This design was run with modified .lib files in place of the original ASAP7 PDK's. Gate delays, capacitances and power were changed (see the excerpt below), so these are not the results of the original ASAP7. The PDK's .lef, .gds and wire RC files are unchanged.

==> config.mk <==
export PLATFORM = asap7
export DESIGN_NAME = mouse_receiver
export DESIGN_NICKNAME = d
export VERILOG_FILES = /design/src/rtl/mouse_receiver.sv
export SDC_FILE = /design/constraint.sdc
export NUM_CORES = 1
export LEC_CHECK = 0
export BUFFER_PORTS_ARGS = -buffer_cell BUFx2_ASAP7_75t_R
export CAP_MARGIN = 20
export CORE_UTILIZATION = 30
export CORNER = WC
export CTS_BUF_LIST = BUFx8_ASAP7_75t_R
export DETAILED_ROUTE_END_ITERATION = 6
export PLACE_DENSITY = 0.47
export SLEW_MARGIN = 20
export SYNTH_ARGS = -nofsm -noshare
export SYNTH_HDL_FRONTEND = slang
export SYNTH_SLANG_ARGS = --single-unit
export WC_NLDM_LIB_FILES = /design/modified/asap7sc7p5t_AO_RVT_SS_nldm_211120.lib /design/modified/asap7sc7p5t_INVBUF_RVT_SS_nldm_220122.lib /design/modified/asap7sc7p5t_OA_RVT_SS_nldm_211120.lib /design/modified/asap7sc7p5t_SIMPLE_RVT_SS_nldm_211120.lib /design/modified/asap7sc7p5t_SEQ_RVT_SS_nldm_220123.lib
==> constraint.sdc <==
# times in ps, capacitances in fF
create_clock -name CLK -period 651 [get_ports CLK]
set_input_delay 97.65 -clock CLK [delete_from_list [all_inputs] [get_ports CLK]]
set_output_delay 97.65 -clock CLK [all_outputs]
set_load 10 [all_outputs]
==> src/rtl/mouse_receiver.sv <==
// PS/2 device-to-host receive stage: synchronises the pad lines, deserialises
// start/8 data/odd parity/stop frames and strobes each byte with an error code.
module mouse_receiver #(
   parameter int unsigned TIMEOUT_CYCLES = 50000
) (
   input  logic       CLK,
   input  logic       RESET,
   input  logic       CLK_MOUSE_IN,
   input  logic       DATA_MOUSE_IN,
   input  logic       READ_ENABLE,
   output logic [7:0] BYTE_READ,
   output logic [1:0] BYTE_ERROR_CODE,
   output logic       BYTE_READY,
   output logic [2:0] RECV_STATE
);

   localparam int unsigned CNT_W = (TIMEOUT_CYCLES < 1) ? 1 : $clog2(TIMEOUT_CYCLES + 1);
   localparam logic [CNT_W-1:0] TIMEOUT_VAL = CNT_W'(TIMEOUT_CYCLES);

   typedef enum logic [2:0] {
      IDLE   = 3'd0,
      DATA   = 3'd1,
      PARITY = 3'd2,
      STOP   = 3'd3,
      DONE   = 3'd4
   } state_t;

   state_t           state;
   state_t           state_next;
   logic             clk_sync_p0;
   logic             clk_sync_p1;
   logic             clk_prev_p2;
   logic             data_sync_p0;
   logic             data_sync_p1;
   logic             fall;
   logic             timed_out;
   logic [2:0]       bit_cnt;
   logic [CNT_W-1:0] timeout_cnt;
   logic [7:0]       shift_reg;
   logic             parity_err;

   // Odd parity over data plus parity bit: the parity bit must equal XNOR of the data.
   function automatic logic parity_error(input logic [7:0] data, input logic pbit);
      return pbit != ~^data;
   endfunction

   // Stage p0/p1: two-flop synchronisers, idle-high after reset; p2: previous clock level
   always_ff @(posedge CLK) begin
      if (RESET) begin
         clk_sync_p0  <= 1'b1;
         clk_sync_p1  <= 1'b1;
         clk_prev_p2  <= 1'b1;
         data_sync_p0 <= 1'b1;
         data_sync_p1 <= 1'b1;
      end else begin
         clk_sync_p0  <= CLK_MOUSE_IN;
         clk_sync_p1  <= clk_sync_p0;
         clk_prev_p2  <= clk_sync_p1;
         data_sync_p0 <= DATA_MOUSE_IN;
         data_sync_p1 <= data_sync_p0;
      end
   end

   assign fall      = clk_prev_p2 & ~clk_sync_p1;
   assign timed_out = (timeout_cnt == TIMEOUT_VAL);

   always_ff @(posedge CLK) begin
      if (RESET) state <= IDLE;
      else       state <= state_next;
   end

   // An edge always takes priority over an expiring timeout.
   always_comb begin
      state_next = state;
      case (state)
         IDLE:    if (fall && READ_ENABLE && !data_sync_p1) state_next = DATA;
         DATA: begin
            if (fall) begin
               if (bit_cnt == 3'd7) state_next = PARITY;
            end else if (timed_out) begin
               state_next = IDLE;
            end
         end
         PARITY: begin
            if (fall)           state_next = STOP;
            else if (timed_out) state_next = IDLE;
         end
         STOP: begin
            if (fall)           state_next = DONE;
            else if (timed_out) state_next = IDLE;
         end
         DONE:    state_next = IDLE;
         default: state_next = IDLE;
      endcase
   end

   always_ff @(posedge CLK) begin
      if (RESET) begin
         bit_cnt         <= 3'd0;
         timeout_cnt     <= '0;
         BYTE_READ       <= 8'h00;
         BYTE_ERROR_CODE <= 2'b00;
         BYTE_READY      <= 1'b0;
      end else begin
         BYTE_READY <= 1'b0;
         case (state)
            IDLE: begin
               bit_cnt     <= 3'd0;
               timeout_cnt <= '0;
            end
            DATA, PARITY: begin
               if (fall) begin
                  timeout_cnt <= '0;
                  if (state == DATA) bit_cnt <= bit_cnt + 3'd1;
               end else begin
                  timeout_cnt <= timeout_cnt + CNT_W'(1);
               end
            end
            STOP: begin
               if (fall) begin
                  timeout_cnt     <= '0;
                  BYTE_READ       <= shift_reg;
                  BYTE_ERROR_CODE <= {~data_sync_p1, parity_err};
                  BYTE_READY      <= 1'b1;
               end else begin
                  timeout_cnt <= timeout_cnt + CNT_W'(1);
               end
            end
            default: timeout_cnt <= '0;
         endcase
      end
   end

   // Payload registers are fully rewritten by every frame, so they carry no reset.
   always_ff @(posedge CLK) begin
      if (fall && state == DATA)   shift_reg[bit_cnt] <= data_sync_p1;
      if (fall && state == PARITY) parity_err <= parity_error(shift_reg, data_sync_p1);
   end

   assign RECV_STATE = state;

endmodule

==> asap7_excerpts/config.mk <==
# Some lines of asap7/config.mk
# A value set with ?= is a default, which the design's own settings replace.
export DONT_USE_CELLS          = *x1p*_ASAP7* *xp*_ASAP7*
export DONT_USE_CELLS          += SDF* ICG*
export IO_PLACER_H             ?= M4
export IO_PLACER_V             ?= M5
export PLACE_DENSITY ?= 0.60
export MIN_ROUTING_LAYER       ?= M2
export MIN_CLK_ROUTING_LAYER   ?= M4
export MAX_ROUTING_LAYER       ?= M7
==> asap7_excerpts/tech.lef <==
# Some lines of asap7/lef/asap7_tech_1x_201209.lef
LAYER M2
  TYPE ROUTING ;
  DIRECTION HORIZONTAL ;
  WIDTH 0.018 ;
  PITCH 0.045 0.036 ;
END M2
LAYER M3
  TYPE ROUTING ;
  DIRECTION VERTICAL ;
  PITCH 0.036 ;
  WIDTH 0.018 ;
END M3
LAYER M4
  TYPE ROUTING ;
  DIRECTION HORIZONTAL ;
  PITCH 0.048 ;
  WIDTH 0.024 ;
END M4
LAYER M5
  TYPE ROUTING ;
  DIRECTION VERTICAL ;
  PITCH 0.048 ;
  WIDTH 0.024 ;
END M5
LAYER M6
  TYPE ROUTING ;
  DIRECTION HORIZONTAL ;
  PITCH 0.064 ;
  WIDTH 0.032 ;
END M6
LAYER M7
  TYPE ROUTING ;
  DIRECTION VERTICAL ;
  PITCH 0.064 ;
  WIDTH 0.032 ;
  TYPE ROUTING ;
  DIRECTION VERTICAL ;
END M7
# Some lines of asap7/lef/asap7sc7p5t_28_R_1x_220121a.lef
SITE asap7sc7p5t
  CLASS CORE ;
  SIZE 0.054 BY 0.270 ;
END asap7sc7p5t
==> asap7_excerpts/setRC.tcl <==
# Some lines of asap7/setRC.tcl
# kohm/um and fF/um, for estimates until the routed wires are extracted.
set_layer_rc -layer M2 -resistance 4.62311E-02 -capacitance 1.84542E-01
set_layer_rc -layer M3 -resistance 3.63251E-02 -capacitance 1.53955E-01
set_layer_rc -layer M4 -resistance 2.03083E-02 -capacitance 1.89434E-01
set_layer_rc -layer M5 -resistance 1.93005E-02 -capacitance 1.71593E-01
set_layer_rc -layer M6 -resistance 1.18619E-02 -capacitance 1.76146E-01
set_layer_rc -layer M7 -resistance 1.25311E-02 -capacitance 1.47030E-01
set_wire_rc -signal -resistance 3.23151E-02 -capacitance 1.73323E-01
set_wire_rc -clock -resistance 5.13971E-02 -capacitance 1.44549E-01
==> asap7_excerpts/modified/cells.lib <==
/* modified .lib (not the original values) */
/* Excerpt of the modified library that the flow read. Cells: for some kinds of gate, the type with
   the most instances after synthesis of the first run. Some cells of the worst setup path after
   layout of the first run are included. Delay tables are given for some arcs of that path, cut to
   the rows and columns near its slews and loads. Of an arc's conditions, only those that set its
   delay on the path are kept. The other tables are samples, cut to their first index points. Units
   and nominal conditions, the same in each file, are given once. Everything else is left out. */
/* /design/modified/asap7sc7p5t_AO_RVT_SS_nldm_211120.lib (modified) */
library (asap7sc7p5t_AO_RVT_SS_nldm_211120) {
  delay_model : table_lookup;
  capacitive_load_unit (1,ff);
  leakage_power_unit : "1pW";
  time_unit : "1ps";
  voltage_unit : "1V";
  nom_voltage : 0.63;
  lu_table_template (delay_template_7x7_x1) {
    variable_1 : input_net_transition;
    variable_2 : total_output_net_capacitance;
  }
  cell (AO21x1_ASAP7_75t_R) {
    area : 0.08748;
    leakage_power () {
      value : 1324.32;
    }
    pin (Y) {
      direction : output;
      function : "(A1 * A2) + (B)";
      timing () {
        related_pin : "A1";
        timing_sense : positive_unate;
        timing_type : combinational;
        cell_rise (delay_template_7x7_x1) {
          index_1 ("5, 10, 20");
          index_2 ("0.72, 1.44");
          values ( \
            "38.5127, 46.708", \
            "40.4835, 48.6837", \
            "44.2954, 52.4419" \
          );
        }
      }
    }
    pin (A1) {
      direction : input;
      capacitance : 0.535086;
    }
    pin (A2) {
      direction : input;
      capacitance : 0.549382;
    }
    pin (B) {
      direction : input;
      capacitance : 0.550307;
    }
  }
}
/* /design/modified/asap7sc7p5t_INVBUF_RVT_SS_nldm_220122.lib (modified) */
library (asap7sc7p5t_INVBUF_RVT_SS_nldm_211120) {
  lu_table_template (delay_template_7x7_x1) {
    variable_1 : input_net_transition;
    variable_2 : total_output_net_capacitance;
  }
  cell (BUFx2_ASAP7_75t_R) {
    area : 0.0729;
    leakage_power () {
      value : 1584.16;
    }
    pin (Y) {
      direction : output;
      function : "A";
      timing () {
        related_pin : "A";
        timing_sense : positive_unate;
        timing_type : combinational;
        cell_fall (delay_template_7x7_x1) {
          index_1 ("40, 80, 160");
          index_2 ("2.88, 5.76, 11.52");
          values ( \
            "64.736, 76.1457, 96.9556", \
            "81.2739, 93.1228, 114.265", \
            "103.083, 115.553, 137.24" \
          );
        }
      }
    }
    pin (A) {
      direction : input;
      capacitance : 0.633125;
    }
  }
  cell (INVx1_ASAP7_75t_R) {
    area : 0.04374;
    leakage_power () {
      value : 608.156;
    }
    pin (Y) {
      direction : output;
      function : "!A";
      timing () {
        related_pin : "A";
        timing_sense : negative_unate;
        timing_type : combinational;
        cell_rise (delay_template_7x7_x1) {
          index_1 ("5, 10");
          index_2 ("0.72, 1.44, 2.88");
          values ( \
            "17.7855, 26.1757, 42.7429", \
            "20.9528, 29.4009, 45.9871" \
          );
        }
      }
    }
    pin (A) {
      direction : input;
      capacitance : 0.700307;
    }
  }
}
/* /design/modified/asap7sc7p5t_OA_RVT_SS_nldm_211120.lib (modified) */
library (asap7sc7p5t_OA_RVT_SS_nldm_211120) {
  lu_table_template (delay_template_7x7_x1) {
    variable_1 : input_net_transition;
    variable_2 : total_output_net_capacitance;
  }
  power_lut_template (power_template_7x7_x1) {
    variable_1 : input_transition_time;
    variable_2 : total_output_net_capacitance;
  }
  cell (OA211x2_ASAP7_75t_R) {
    area : 0.11664;
    leakage_power () {
      value : 2581.43;
    }
    pin (Y) {
      direction : output;
      function : "(A1 * B * C) + (A2 * B * C)";
      timing () {
        related_pin : "B";
        timing_sense : positive_unate;
        timing_type : combinational;
        when : "(A1 * !A2 * C)";
        cell_rise (delay_template_7x7_x1) {
          index_1 ("40, 80, 160");
          index_2 ("1.44, 2.88");
          values ( \
            "63.4721, 72.0464", \
            "75.1595, 83.8502", \
            "91.7545, 100.783" \
          );
        }
      }
      internal_power () {
        related_pin : "C";
        when : "(!A1 * A2 * B)";
        rise_power (power_template_7x7_x1) {
          index_1 ("5, 10");
          index_2 ("1.44, 2.88, 5.76");
          values ( \
            "0.207654, 0.213096, 0.220833", \
            "0.206677, 0.212135, 0.219944" \
          );
        }
      }
    }
    pin (A1) {
      direction : input;
      capacitance : 0.493245;
    }
    pin (A2) {
      direction : input;
      capacitance : 0.524729;
    }
    pin (B) {
      direction : input;
      capacitance : 0.397787;
    }
    pin (C) {
      direction : input;
      capacitance : 0.40892;
    }
  }
}
/* /design/modified/asap7sc7p5t_SIMPLE_RVT_SS_nldm_211120.lib (modified) */
library (asap7sc7p5t_SIMPLE_RVT_SS_nldm_211120) {
  lu_table_template (delay_template_7x7_x1) {
    variable_1 : input_net_transition;
    variable_2 : total_output_net_capacitance;
  }
  power_lut_template (power_template_7x7_x1) {
    variable_1 : input_transition_time;
    variable_2 : total_output_net_capacitance;
  }
  cell (AND2x2_ASAP7_75t_R) {
    area : 0.08748;
    leakage_power () {
      value : 1422.83;
    }
    pin (Y) {
      direction : output;
      function : "(A * B)";
      timing () {
        related_pin : "A";
        timing_sense : positive_unate;
        timing_type : combinational;
        cell_rise (delay_template_7x7_x1) {
          index_1 ("5, 10, 20");
          index_2 ("1.44, 2.88, 5.76");
          values ( \
            "46.1805, 55.4402, 71.7493", \
            "48.5077, 57.7628, 74.0833", \
            "52.7828, 62.0091, 78.3246" \
          );
        }
      }
    }
    pin (A) {
      direction : input;
      capacitance : 0.487771;
    }
    pin (B) {
      direction : input;
      capacitance : 0.534523;
    }
  }
  cell (NAND2x1_ASAP7_75t_R) {
    area : 0.08748;
    leakage_power () {
      value : 775.124;
    }
    pin (Y) {
      direction : output;
      function : "(!A) + (!B)";
      timing () {
        related_pin : "B";
        timing_sense : negative_unate;
        timing_type : combinational;
        cell_rise (delay_template_7x7_x1) {
          index_1 ("10, 20, 40");
          index_2 ("0.72, 1.44, 2.88");
          values ( \
            "19.2663, 26.1004, 39.1408", \
            "24.2162, 30.8012, 43.9763", \
            "31.8856, 40.555, 54.127" \
          );
        }
      }
      internal_power () {
        related_pin : "B";
        rise_power (power_template_7x7_x1) {
          index_1 ("5, 10");
          index_2 ("0.72, 1.44");
          values ( \
            "0.173414, 0.178838", \
            "0.166292, 0.173084" \
          );
        }
      }
    }
    pin (A) {
      direction : input;
      capacitance : 0.860156;
    }
    pin (B) {
      direction : input;
      capacitance : 0.859733;
    }
  }
  cell (NOR2x1_ASAP7_75t_R) {
    area : 0.08748;
    leakage_power () {
      value : 825.043;
    }
    pin (Y) {
      direction : output;
      function : "(!A * !B)";
      timing () {
        related_pin : "A";
        timing_sense : negative_unate;
        timing_type : combinational;
        cell_rise (delay_template_7x7_x1) {
          index_1 ("5, 10");
          index_2 ("0.72, 1.44, 2.88");
          values ( \
            "20.917, 27.8922, 41.6903", \
            "23.3652, 30.3921, 44.2469" \
          );
        }
      }
    }
    pin (A) {
      direction : input;
      capacitance : 0.940205;
    }
    pin (B) {
      direction : input;
      capacitance : 0.955654;
    }
  }
  cell (OR2x2_ASAP7_75t_R) {
    area : 0.08748;
    pin (Y) {
      direction : output;
      function : "(A) + (B)";
      timing () {
        related_pin : "B";
        timing_sense : positive_unate;
        timing_type : combinational;
        cell_fall (delay_template_7x7_x1) {
          index_1 ("40, 80, 160");
          index_2 ("1.44, 2.88");
          values ( \
            "59.4478, 66.3024", \
            "72.5094, 79.6708", \
            "89.7731, 97.3384" \
          );
        }
      }
    }
    pin (A) {
      direction : input;
      capacitance : 0.491955;
    }
    pin (B) {
      direction : input;
      capacitance : 0.506294;
    }
  }
  cell (OR3x1_ASAP7_75t_R) {
    area : 0.08748;
    leakage_power () {
      value : 889.288;
    }
    pin (Y) {
      direction : output;
      function : "(A) + (B) + (C)";
    }
    pin (A) {
      direction : input;
      capacitance : 0.571146;
    }
    pin (B) {
      direction : input;
      capacitance : 0.531339;
    }
    pin (C) {
      direction : input;
      capacitance : 0.531881;
    }
  }
  cell (XNOR2x2_ASAP7_75t_R) {
    area : 0.16038;
    leakage_power () {
      value : 3148.76;
    }
    pin (Y) {
      direction : output;
      function : "(A * B) + (!A * !B)";
      timing () {
        related_pin : "A";
        timing_sense : positive_unate;
        timing_type : combinational;
        when : "B";
        cell_rise (delay_template_7x7_x1) {
          index_1 ("5, 10");
          index_2 ("1.44, 2.88, 5.76");
          values ( \
            "41.2492, 48.8617, 62.0148", \
            "42.961, 50.5763, 63.7307" \
          );
        }
      }
    }
    pin (A) {
      direction : input;
      capacitance : 0.875125;
    }
    pin (B) {
      direction : input;
      capacitance : 0.833027;
    }
  }
}
/* /design/modified/asap7sc7p5t_SEQ_RVT_SS_nldm_220123.lib (modified) */
library (asap7sc7p5t_SEQ_RVT_SS_nldm_220123) {
  lu_table_template (delay_template_7x7) {
    variable_1 : input_net_transition;
    variable_2 : total_output_net_capacitance;
  }
  power_lut_template (passive_power_template_7x1) {
    variable_1 : input_transition_time;
  }
  cell (DFFHQNx1_ASAP7_75t_R) {
    area : 0.2916;
    leakage_power () {
      value : 2014.87;
    }
    pin (QN) {
      direction : output;
      function : "IQN";
      timing () {
        related_pin : "CLK";
        timing_sense : non_unate;
        timing_type : rising_edge;
        cell_fall (delay_template_7x7) {
          index_1 ("20, 40");
          index_2 ("0.72, 1.44, 2.88");
          values ( \
            "92.9688, 103.349, 119.701", \
            "101.508, 111.883, 128.239" \
          );
        }
      }
    }
    pin (CLK) {
      direction : input;
      capacitance : 0.41984;
      internal_power () {
        when : "(!D * !QN)";
        fall_power (passive_power_template_7x1) {
          index_1 ("5, 10, 20");
          values ( \
            "0.640849, 0.637863, 0.632045" \
          );
        }
      }
    }
    pin (D) {
      direction : input;
      capacitance : 0.493242;
    }
    ff (IQN,IQNN) {
      clocked_on : "CLK";
      next_state : "!D";
    }
  }
}
# results with the modified .lib
# --- The excerpt's cells in the synthesized netlist of the first run ---
synth_cells_by_type:
  columns: ["lib_cell", "count", "total_area_um2"]
  rows:
  - ["DFFHQNx1", 47, 13.705]
  - ["NAND2x1", 31, 2.712]
  - ["INVx1", 21, 0.919]
  - ["OA211x2", 13, 1.516]
  - ["AND2x2", 9, 0.787]
  - ["OR3x1", 9, 0.787]
  - ["XNOR2x2", 7, 1.123]
  - ["AO21x1", 7, 0.612]
  - ["OR2x2", 7, 0.612]
  - ["BUFx2", 7, 0.510]
  - ["NOR2x1", 5, 0.437]
  - ["other types (20)", 64, 6.984]
  - ["total", 227, 30.705]

# --- Cell delays on the worst setup path of the routed design of the first run ---
# With extracted wires. A load is pins plus wire; the timer also models wire resistance, so a delay can differ from the table's value at that load.
layout_path_start:
  path_type: "register -> register"
  launch_clk_at_ps: 104.8
layout_path_arcs:
  columns: ["lib_cell", "arc", "edges", "wire_delay_in_ps", "in_slew_ps", "output_load_fF", "cell_delay_ps"]
  rows:
  - ["DFFHQNx1", "CLK to QN", "rise to fall", 0.0, 35.8, 2.55, 122.6]
  - ["OR5x2", "D to Y", "fall to fall", 0.1, 65.2, 1.30, 125.1]
  - ["BUFx2", "A to Y", "fall to fall", 0.1, 40.9, 3.36, 66.9]
  - ["OR5x1", "E to Y", "fall to fall", 0.2, 36.1, 2.13, 116.9]
  - ["OR2x2", "B to Y", "fall to fall", 0.0, 56.3, 1.52, 65.1]
  - ["NAND2x1", "B to Y", "fall to rise", 0.1, 24.8, 0.46, 23.5]
  - ["OA211x2", "B to Y", "rise to rise", 0.0, 41.9, 0.56, 58.8]
layout_path_end:
  t_arrival_ps: 684.4
  required_time_ps: 731.9
  setup_slack_ps: 47.5

# results with the modified .lib
==> run summary, run 1 <==
final setup vio count: 0
Avg Synthesized Cell Area: 0.135 µm²
post_cts resized: 0
Worst Path Max Fanout: 5
global-route usage over all layers: 0.0434
clock root cell: BUFx8
synthesized area: 30.7 µm²
share of layout cells above drive strength 1: 0.379
Largest register FFs: 16
HPWL Detailed: 371 µm
actual slew at the worst max-slew pin: 177 ps
Synth Register Bits: 47
Yosys top cell area share: 0.446
WL final: 501 µm
Post-Syn Instances: 227
first-pass GRT wire length: 836 µm
Max Freq: 1660 MHz
YS warnings: 1
CTS Hold Bufs: 0
largest area contributor in the netlist: DFFHQNx1
Max-cap violations: 0
Core Box Area: 100 µm²
Post-synth ARST share: 0
# port buffers: 18
die width: 12.1 µm
CTS buffer count: 5
Worst-path clk slew: 40 ps
outcome: complete, no violations
antenna cells: 0
largest net degree at the start of global routing: 21
grt peak-use layer: M2
Max VDD drop: 0.00131 V
Setup TNS: 0 ps
Most used DFF post-synth: DFFHQNx1
post-synth cell types: 31
H-tree Lvls: 2
fin. max-slew vios: 0
DR vias/cell: 5.88
DR pass1 iterations: 2
top-count cell post-synth: DFFHQNx1
CTS tree: built
grt M3 use: 0.0733
Starting Density: 0.306
unrepaired setup endpoints after global routing: false
post-route ant nets: 0
routability cong.: 0.501
Critical Path End Type: flip-flop
Synth-to-Final Area Change: 16.8%
Chip Height: 12.1 µm
Setup CP Type: reg2reg
die area: 147 µm²
worst skew pair latency: 108 ps
Pwr Density: 4480 mW/mm²
vias in the first global route: 1800
top post-synthesis cells by count: 47 x DFFHQNx1, 31 x NAND2x1, 21 x INVx1, 13 x OA211x2
io pins: 19
Slew headroom: 0.446
Arrival @ worst endpoint: 684 ps
sequential-to-total area share from yosys stat: 0.446
Leak: 369 nW
number of DRC markers in iteration 0: 57
Final Hold Vio Count: 0
Avg WL per Cell: 1.50 µm
Setup crit start kind: flip-flop
M2 Use GR: 0.111
Synthesized Nets: 232
Final Net Count: 265
min cycle time layout: 604 ps
Hold Path Class: in2reg
# Post-CTS Setup Buffers: 0
M4 usage: 0.0157
num rows: 37
clk_skew: 7.51 ps
DRC viols: 0
Min Hold Slack: 36.1 ps
period utilization: 0.927
Synth area leaders: DFFHQNx1 45%, NAND2x1 8.8%, OA211x2 4.9%
CTS Buffer Depth: 2
Crit path required time: 732 ps
GR Overflow Total: 0
via count: 1971
# clock sinks: 47
routing by layer:
metal  wire [µm]  vias to the layer above  part of all wire
M7             0                        -                 0
M2           250                     1042              0.50
M1             -                      843                 -
M4            29                       11             0.058
M3           210                       75              0.42
M5            10                        0             0.020
M6             0                        0                 0
power breakdown:
part	internal, W	total (W)	switching (W)
Clock	0.0000382	0.0000620	0.0000238
Combinational	0.00000152	0.00000307	0.00000128
Sequential	0.0000952	0.0000956	0.000000404
kinds of logic after synthesis:
| group | after synthesis | synth area share |
|---|---|---|
| flip-flops | 47 | 0.446 |
| buffers and inverters | 34 | 0.0603 |
| XOR/XNOR | 11 | 0.0575 |
| AND/OR/NAND/NOR | 97 | 0.296 |
| AO/OA/AOI/OAI | 38 | 0.140 |
through the flow:
| stage | utilization | setup WS, ps | std cells | area, µm² | total power [W] |
|---|---|---|---|---|---|
| floorplan | - | 22.1 | 227 | 30.7 | 0.000102 |
| global placement | 0.346 | 52.6 | 327 | 34.7 | 0.000103 |
| detailed placement | 0.346 | 50.0 | 327 | 34.7 | 0.000103 |
| CTS | 0.357 | 46.8 | 335 | 35.9 | 0.000162 |
| global route | 0.357 | 36.4 | 335 | 35.9 | 0.000164 |
| finish | 0.357 | 47.5 | 335 | 35.9 | 0.000161 |
path summary, 6_finish.rpt:
check	from	to	slack, ps	cells after the start
setup reg to reg	timeout_cnt[3]$_SDFF_PP0_	timeout_cnt[10]$_SDFF_PP0_	47	6
hold / removal	CLK_MOUSE_IN	clk_sync_p0$_SDFF_PP1_	36	2
hold reg to reg	clk_sync_p0$_SDFF_PP1_	clk_sync_p1$_SDFF_PP1_	89	1
setup / recovery	timeout_cnt[3]$_SDFF_PP0_	timeout_cnt[10]$_SDFF_PP0_	47	6
worst max-delay path, stage by stage (launching register included):
cell      delay, ps
DFFHQNx1        123
OR5x2           125
BUFx2            67
OR5x1           117
OR2x2            65
NAND2x1          23
OA211x2          59
cell type report:
class	instances	area, µm²
clock buffers	5	0.875
clock inverters	3	0.248
fillers	482	64.5
inverters	25	1.17
multi-input cells	146	15.1
flip-flops and latches	47	13.7
well taps	74	2.16
repair buffers	35	2.57
cells in the final DEF (no fill, tap or decap), types with 9 or more instances in the layout:
cell      Yosys  final
INVx1        21     21
NAND2x1      31     31
AND2x2        9      9
BUFx2         7     34
AND3x1        9      9
DFFHQNx1     47     47
OR3x1         9      9
OA211x2      13     13
No activity file was read; power rests on OpenSTA's default activity.
==> run 2, diff against run 1 <==
==> constraint.sdc (replaced) <==
# times in ps, capacitances in fF
create_clock -name CLK -period 651 [get_ports CLK]
set_input_delay 162.75 -clock CLK [delete_from_list [all_inputs] [get_ports CLK]]
set_output_delay 162.75 -clock CLK [all_outputs]
set_load 10 [all_outputs]
# results with the modified .lib
==> run 2 against run 1 <==
  * Non-clock buffer count decreased by 1
  * Critical path type is now reg2out
  * Sequential share of layout area increased by 0.078 points
  * Sequential power about the same
  * Core utilization decreased by 0.073 points
  * Total power increased by 0.34%
  * Clock power increased by 1%
  * Critical endpoint is now RECV_STATE[2]
  * Final area decreased by 0.20%
  * Maximum frequency decreased by 3.1%
  * Via count increased by 0.86%
  * Global-route usage increased by 0.097 points
==> run summary, run 2 (synthesized netlist as in run 1, its figures left out) <==
Pwr Density: 4510 mW/mm² (+0.55%)
unrepaired setup endpoints after global routing: false
DR pass1 iterations: 3 (+1)
number of fill cells: 505 (+4.8%)
most frequent cells in the layout: 47 x DFFHQNx1, 33 x BUFx2, 31 x NAND2x1
WL final: 507 µm (+1.2%)
fin util: 0.357 (-0.000726)
actual slew at the worst max-slew pin: 182 ps (+5.03 ps)
Critical R2R Capture: timeout_cnt[10]$_SDFF_PP0_
H-tree Lvls: 2 (unchanged)
CTS buffer count: 5 (unchanged)
Worst Slack Setup Final: 28.4 ps (-19.1 ps)
# clock sinks: 47 (unchanged)
placed cell count: 326 (-0.31%)
sequential standard cell area: 13.7 µm² (unchanged)
final setup vio count: 0 (unchanged)
io pins: 19 (unchanged)
Arrival @ worst endpoint: 460 ps (-225 ps)
Max VDD drop: 0.00125 V (-4.7%)
global-route usage over all layers: 0.0444 (+0.000969)
Setup TNS: 0 ps (unchanged)
fin. max-slew vios: 0 (unchanged)
antenna cells: 0 (unchanged)
share of layout cells above drive strength 1: 0.377 (-0.00239)
outcome: complete, no violations
die area: 147 µm² (unchanged)
Crit path required time: 488 ps (-244 ps)
Starting Density: 0.306 (unchanged)
clock root cell: BUFx8
Final Hold Vio Count: 0 (unchanged)
Finished Layout Cells: 334 (-0.30%)
Reg2Reg Setup Slack: 46 ps (about the same)
worst r2r src: timeout_cnt[3]$_SDFF_PP0_
period utilization: 0.956 (+0.0294)
worst-case reg-to-reg path depth: 6 (unchanged)
DR vias/cell: 5.95 (+1.2%)
commonest non-fill, non-tap cell in the layout: DFFHQNx1
CTS Hold Bufs: 0 (unchanged)
CTS tree: built
largest net degree at the start of global routing: 21 (unchanged)
CTS Buffer Depth: 2 (unchanged)
Worst setup endpoint: RECV_STATE[2]
area of the multi-input gates: 15.1 µm² (unchanged)
num rows: 37 (unchanged)
vias in the first global route: 1775 (-1.4%)
die width: 12.1 µm (unchanged)
worst skew pair latency: 107 ps (about the same)
first-pass GRT wire length: 849 µm (+1.6%)
Critical Path End Type: primary output
Final Net Count: 264 (-0.38%)
Setup crit start kind: flip-flop
via count: 1988 (+0.86%)
Chip Height: 12.1 µm (unchanged)
HPWL Detailed: 368 µm (-0.76%)
Setup Slack @ Placement: 48.4 ps (-1.56 ps)
Setup CP Type: reg2out
Hold Path Class: reg2reg
DRC viols: 0 (unchanged)
Worst Path Max Fanout: 5 (unchanged)
post-route ant nets: 0 (unchanged)
Largest register FFs: 16 (unchanged)
Avg WL per Cell: 1.52 µm (+1.5%)
Slew headroom: 0.430 (-0.0157)
# Post-CTS Setup Buffers: 0 (unchanged)
min cycle time layout: 623 ps (+19.1 ps)
Synth-to-Final Area Change: 16.6%
number of DRC markers in iteration 0: 81 (+42%)
clk_skew: 6.42 ps (-1.09 ps)
Max-cap violations: 0 (unchanged)
Max Freq: 1610 MHz (-3.1%)
Core Box Area: 100 µm² (unchanged)
# port buffers: 18 (unchanged)
routability cong.: 0.512 (+2.1%)
post_cts resized: 0 (unchanged)
Critical Path Source: RECV_STATE[2]$_SDFFE_PP0P_
Leak: 368 nW (-0.35%)
GR Overflow Total: 0 (unchanged)
HP Start: clk_sync_p0$_SDFF_PP1_
Worst-path clk slew: 41 ps (about the same)
## run 2: critical path, stage by stage, from the launching register on
cell and delay, ps:
DFFHQNx1 112, BUFx2 72, INVx1 58, BUFx2 108
## run 2: area by class of cell
type                    count  share of cell area
clock inverters             3             0.00692
inverters                  25              0.0326
repair buffers             34              0.0697
multi-input cells         146               0.423
flip-flops and latches     47               0.383
clock buffers               5              0.0244
well taps                  74              0.0603
## run 2: layer usage
metal | share of wire | wire length (µm) | up-vias | track usage
M4 | 0.067 | 34 | 16 | 0.0170
M3 | 0.41 | 209 | 82 | 0.0729
M6 | 0 | 0 | 0 | 0
M2 | 0.50 | 253 | 1049 | 0.117
M1 | - | - | 841 | -
M5 | 0.020 | 10 | 0 | 0.0129
M7 | 0 | 0 | - | 0
## run 2: where the power goes
group | switching (W) | total [W] | internal (W)
sequential | 0.000000390 | 0.0000956 | 0.0000951
clock | 0.0000244 | 0.0000626 | 0.0000382
combinational | 0.00000128 | 0.00000307 | 0.00000152
total | 0.0000261 | 0.000161 | 0.000135
## run 2: metrics by stage
stage          hold slack (ps)  total power [W]  instance area (µm²)
4_1_cts                   89.1         0.000163                 35.8
2_1_floorplan             87.9         0.000102                 30.7
6_report                  88.3         0.000161                 35.8
3_3_place_gp              88.4         0.000103                 34.7
5_1_grt                   93.2         0.000165                 35.8
3_5_place_dp              88.9         0.000103                 34.7
## run 2: worst min path at each step
stage / end / slack, ps / cells past startpoint
after floorplan: clk_sync_p1$_SDFF_PP1_ / 88 / 1
after global placement: clk_sync_p1$_SDFF_PP1_ / 88 / 1
after detailed placement: clk_sync_p1$_SDFF_PP1_ / 89 / 1
after CTS: clk_sync_p1$_SDFF_PP1_ / 89 / 1
after global routing: clk_sync_p1$_SDFF_PP1_ / 93 / 1
final: clk_sync_p1$_SDFF_PP1_ / 88 / 1
==> run 3, diff against run 2 <==
MAX_ROUTING_LAYER = M5   (was not set)
# results with the modified .lib
==> run 3 against run 2 <==
  * Global-route usage increased by 1.3 points
  * Final cell count unchanged
  * Clock power decreased by 3.4%
  * Sequential power about the same
  * Setup slack better by 2.4 ps
  * Via count shrank 0.80%
  * Maximum frequency increased by 0.38%
  * Critical path type unchanged
==> run summary, run 3 (synthesized netlist as in run 1, its figures left out) <==
CTS tree: built
period utilization: 0.953 (-0.00362)
# Post-CTS Setup Buffers: 0 (unchanged)
worst skew pair latency: 107 ps (about the same)
Worst-path clk slew: 38 ps (-3 ps)
number of DRC markers in iteration 0: 66 (-19%)
die width: 12.1 µm (unchanged)
global-route usage over all layers: 0.0575 (+0.0131)
Final Hold Vio Count: 0 (unchanged)
Starting Density: 0.306 (unchanged)
outcome: complete, no violations
worst-case reg-to-reg path depth: 5 (-1)
HPWL Detailed: 374 µm (+1.6%)
Critical Path End Type: primary output
hold path cells: 1 (unchanged)
Crit path required time: 488 ps (about the same)
CTS Hold Bufs: 0 (unchanged)
num rows: 37 (unchanged)
# port buffers: 18 (unchanged)
CTS buffer count: 5 (unchanged)
Max-cap violations: 0 (unchanged)
# clock sinks: 47 (unchanged)
clk_skew: 6.04 ps (-0.382 ps)
Tot Pwr: 0.000159 W (-1.2%)
M4 usage: 0.0170 (unchanged)
Worst Slack Setup Final: 30.7 ps (+2.36 ps)
placed cell count: 326 (unchanged)
Worst Path Max Fanout: 5 (unchanged)
DR pass1 iterations: 3 (unchanged)
io pins: 19 (unchanged)
Max Freq: 1610 MHz (+0.38%)
Largest register FFs: 16 (unchanged)
grt M3 use: 0.0739 (+0.00103)
Arrival @ worst endpoint: 458 ps (-2 ps)
die area: 147 µm² (unchanged)
DR vias/cell: 5.90 (-0.80%)
Avg WL per Cell: 1.52 µm (+0.39%)
min cycle time layout: 620 ps (-2.36 ps)
Slew headroom: 0.436 (+0.00637)
actual slew at the worst max-slew pin: 180 ps (-2.04 ps)
HP Start: data_sync_p0$_SDFF_PP1_
vias in the first global route: 1791 (+0.90%)
commonest non-fill, non-tap cell in the layout: DFFHQNx1
Finished Layout Cells: 334 (unchanged)
grt peak-use layer: M2
WL final: 509 µm (+0.39%)
clock root cell: BUFx8
Setup TNS: 0 ps (unchanged)
Max VDD drop: 0.00162 V (+30%)
Leak: 367 nW (-0.17%)
via count: 1972 (-0.80%)
largest net degree at the start of global routing: 21 (unchanged)
Setup Slack @ Placement: 44.7 ps (-3.70 ps)
routability cong.: 0.551 (+7.8%)
Hold Path Class: reg2reg
CTS Buffer Depth: 2 (unchanged)
share of layout cells above drive strength 1: 0.377 (unchanged)
Critical R2R Capture: timeout_cnt[15]$_SDFF_PP0_
Reg2Reg Setup Slack: 42 ps (-5 ps)
Synth-to-Final Area Change: 16.5% (about the same)
unrepaired setup endpoints after global routing: false
worst r2r src: timeout_cnt[7]$_SDFF_PP0_
most frequent cells in the layout: 47 x DFFHQNx1, 33 x BUFx2, 31 x NAND2x1
GR Overflow Total: 0 (unchanged)
Placed Area: 34.7 µm² (unchanged)
H-tree Lvls: 2 (unchanged)
post_cts resized: 0 (unchanged)
M2 Use GR: 0.114 (-0.00300)
fin. max-slew vios: 0 (unchanged)
Final Net Count: 264 (unchanged)
Hold EP: data_sync_p1$_SDFF_PP1_
Core Box Area: 100 µm² (unchanged)
post-route ant nets: 0 (unchanged)
design area: 35.8 µm² (about the same)
Pwr Density: 4450 mW/mm² (-1.2%)
Setup crit start kind: flip-flop
antenna cells: 0 (unchanged)
final setup vio count: 0 (unchanged)
DRC viols: 0 (unchanged)
Chip Height: 12.1 µm (unchanged)
first-pass GRT wire length: 834 µm (-1.8%)
Setup CP Type: reg2out
==> run 3: cell types whose count changed in the layout (fill, tap and decap cells not counted) <==
cell,change
INVx2,+1
INVx4,+1
INVx5,-1
INVx3,-1
==> run 3: cell type report <==
type,instances,area [µm²]
fill,492,64.6
multi-input combinational,146,15.1
sequential,47,13.7
timing repair buffer,34,2.49
tap,74,2.16
inverter,25,1.17
clock buffer,5,0.875
clock inverter,3,0.219
==> run 3: worst max-delay path by stage <==
stage | start | to | slack, ps | depth (start not counted)
global placement | timeout_cnt[3]$_SDFF_PP0_ | timeout_cnt[10]$_SDFF_PP0_ | 49 | 6
finish | RECV_STATE[2]$_SDFFE_PP0P_ | RECV_STATE[2] | 31 | 3
detailed placement | timeout_cnt[7]$_SDFF_PP0_ | timeout_cnt[15]$_SDFF_PP0_ | 45 | 5
CTS | RECV_STATE[2]$_SDFFE_PP0P_ | RECV_STATE[2] | 31 | 3
global route | RECV_STATE[2]$_SDFFE_PP0P_ | RECV_STATE[2] | 12 | 3
floorplan | RECV_STATE[0]$_SDFFE_PP0P_ | shift_reg[4]$_DFFE_PP_ | 22 | 6
==> run 3: layer usage <==
metal / up-vias / wire length [µm]
M7: - / 0
M6: 0 / 0
M5: 0 / 11
M4: 10 / 26
M3: 58 / 214
M2: 1063 / 257
M1: 841 / -
==> run 3: through the flow <==
stage	util	hold slack (ps)
2_1_floorplan	-	87.9
3_3_place_gp	0.346	88.4
3_5_place_dp	0.346	89.5
4_1_cts	0.356	89.9
5_1_grt	0.356	93.1
6_report	0.356	89.1
==> run 3: critical path, cell delays in order (launching register included) <==
cell and delay, ps:
DFFHQNx1 113, BUFx2 73, INVx1 56, BUFx2 107
==> run 3: power by group <==
part           internal [W]  switching (W)
clock network     0.0000375      0.0000230
logic            0.00000152     0.00000129
registers         0.0000952    0.000000398
total              0.000134      0.0000247
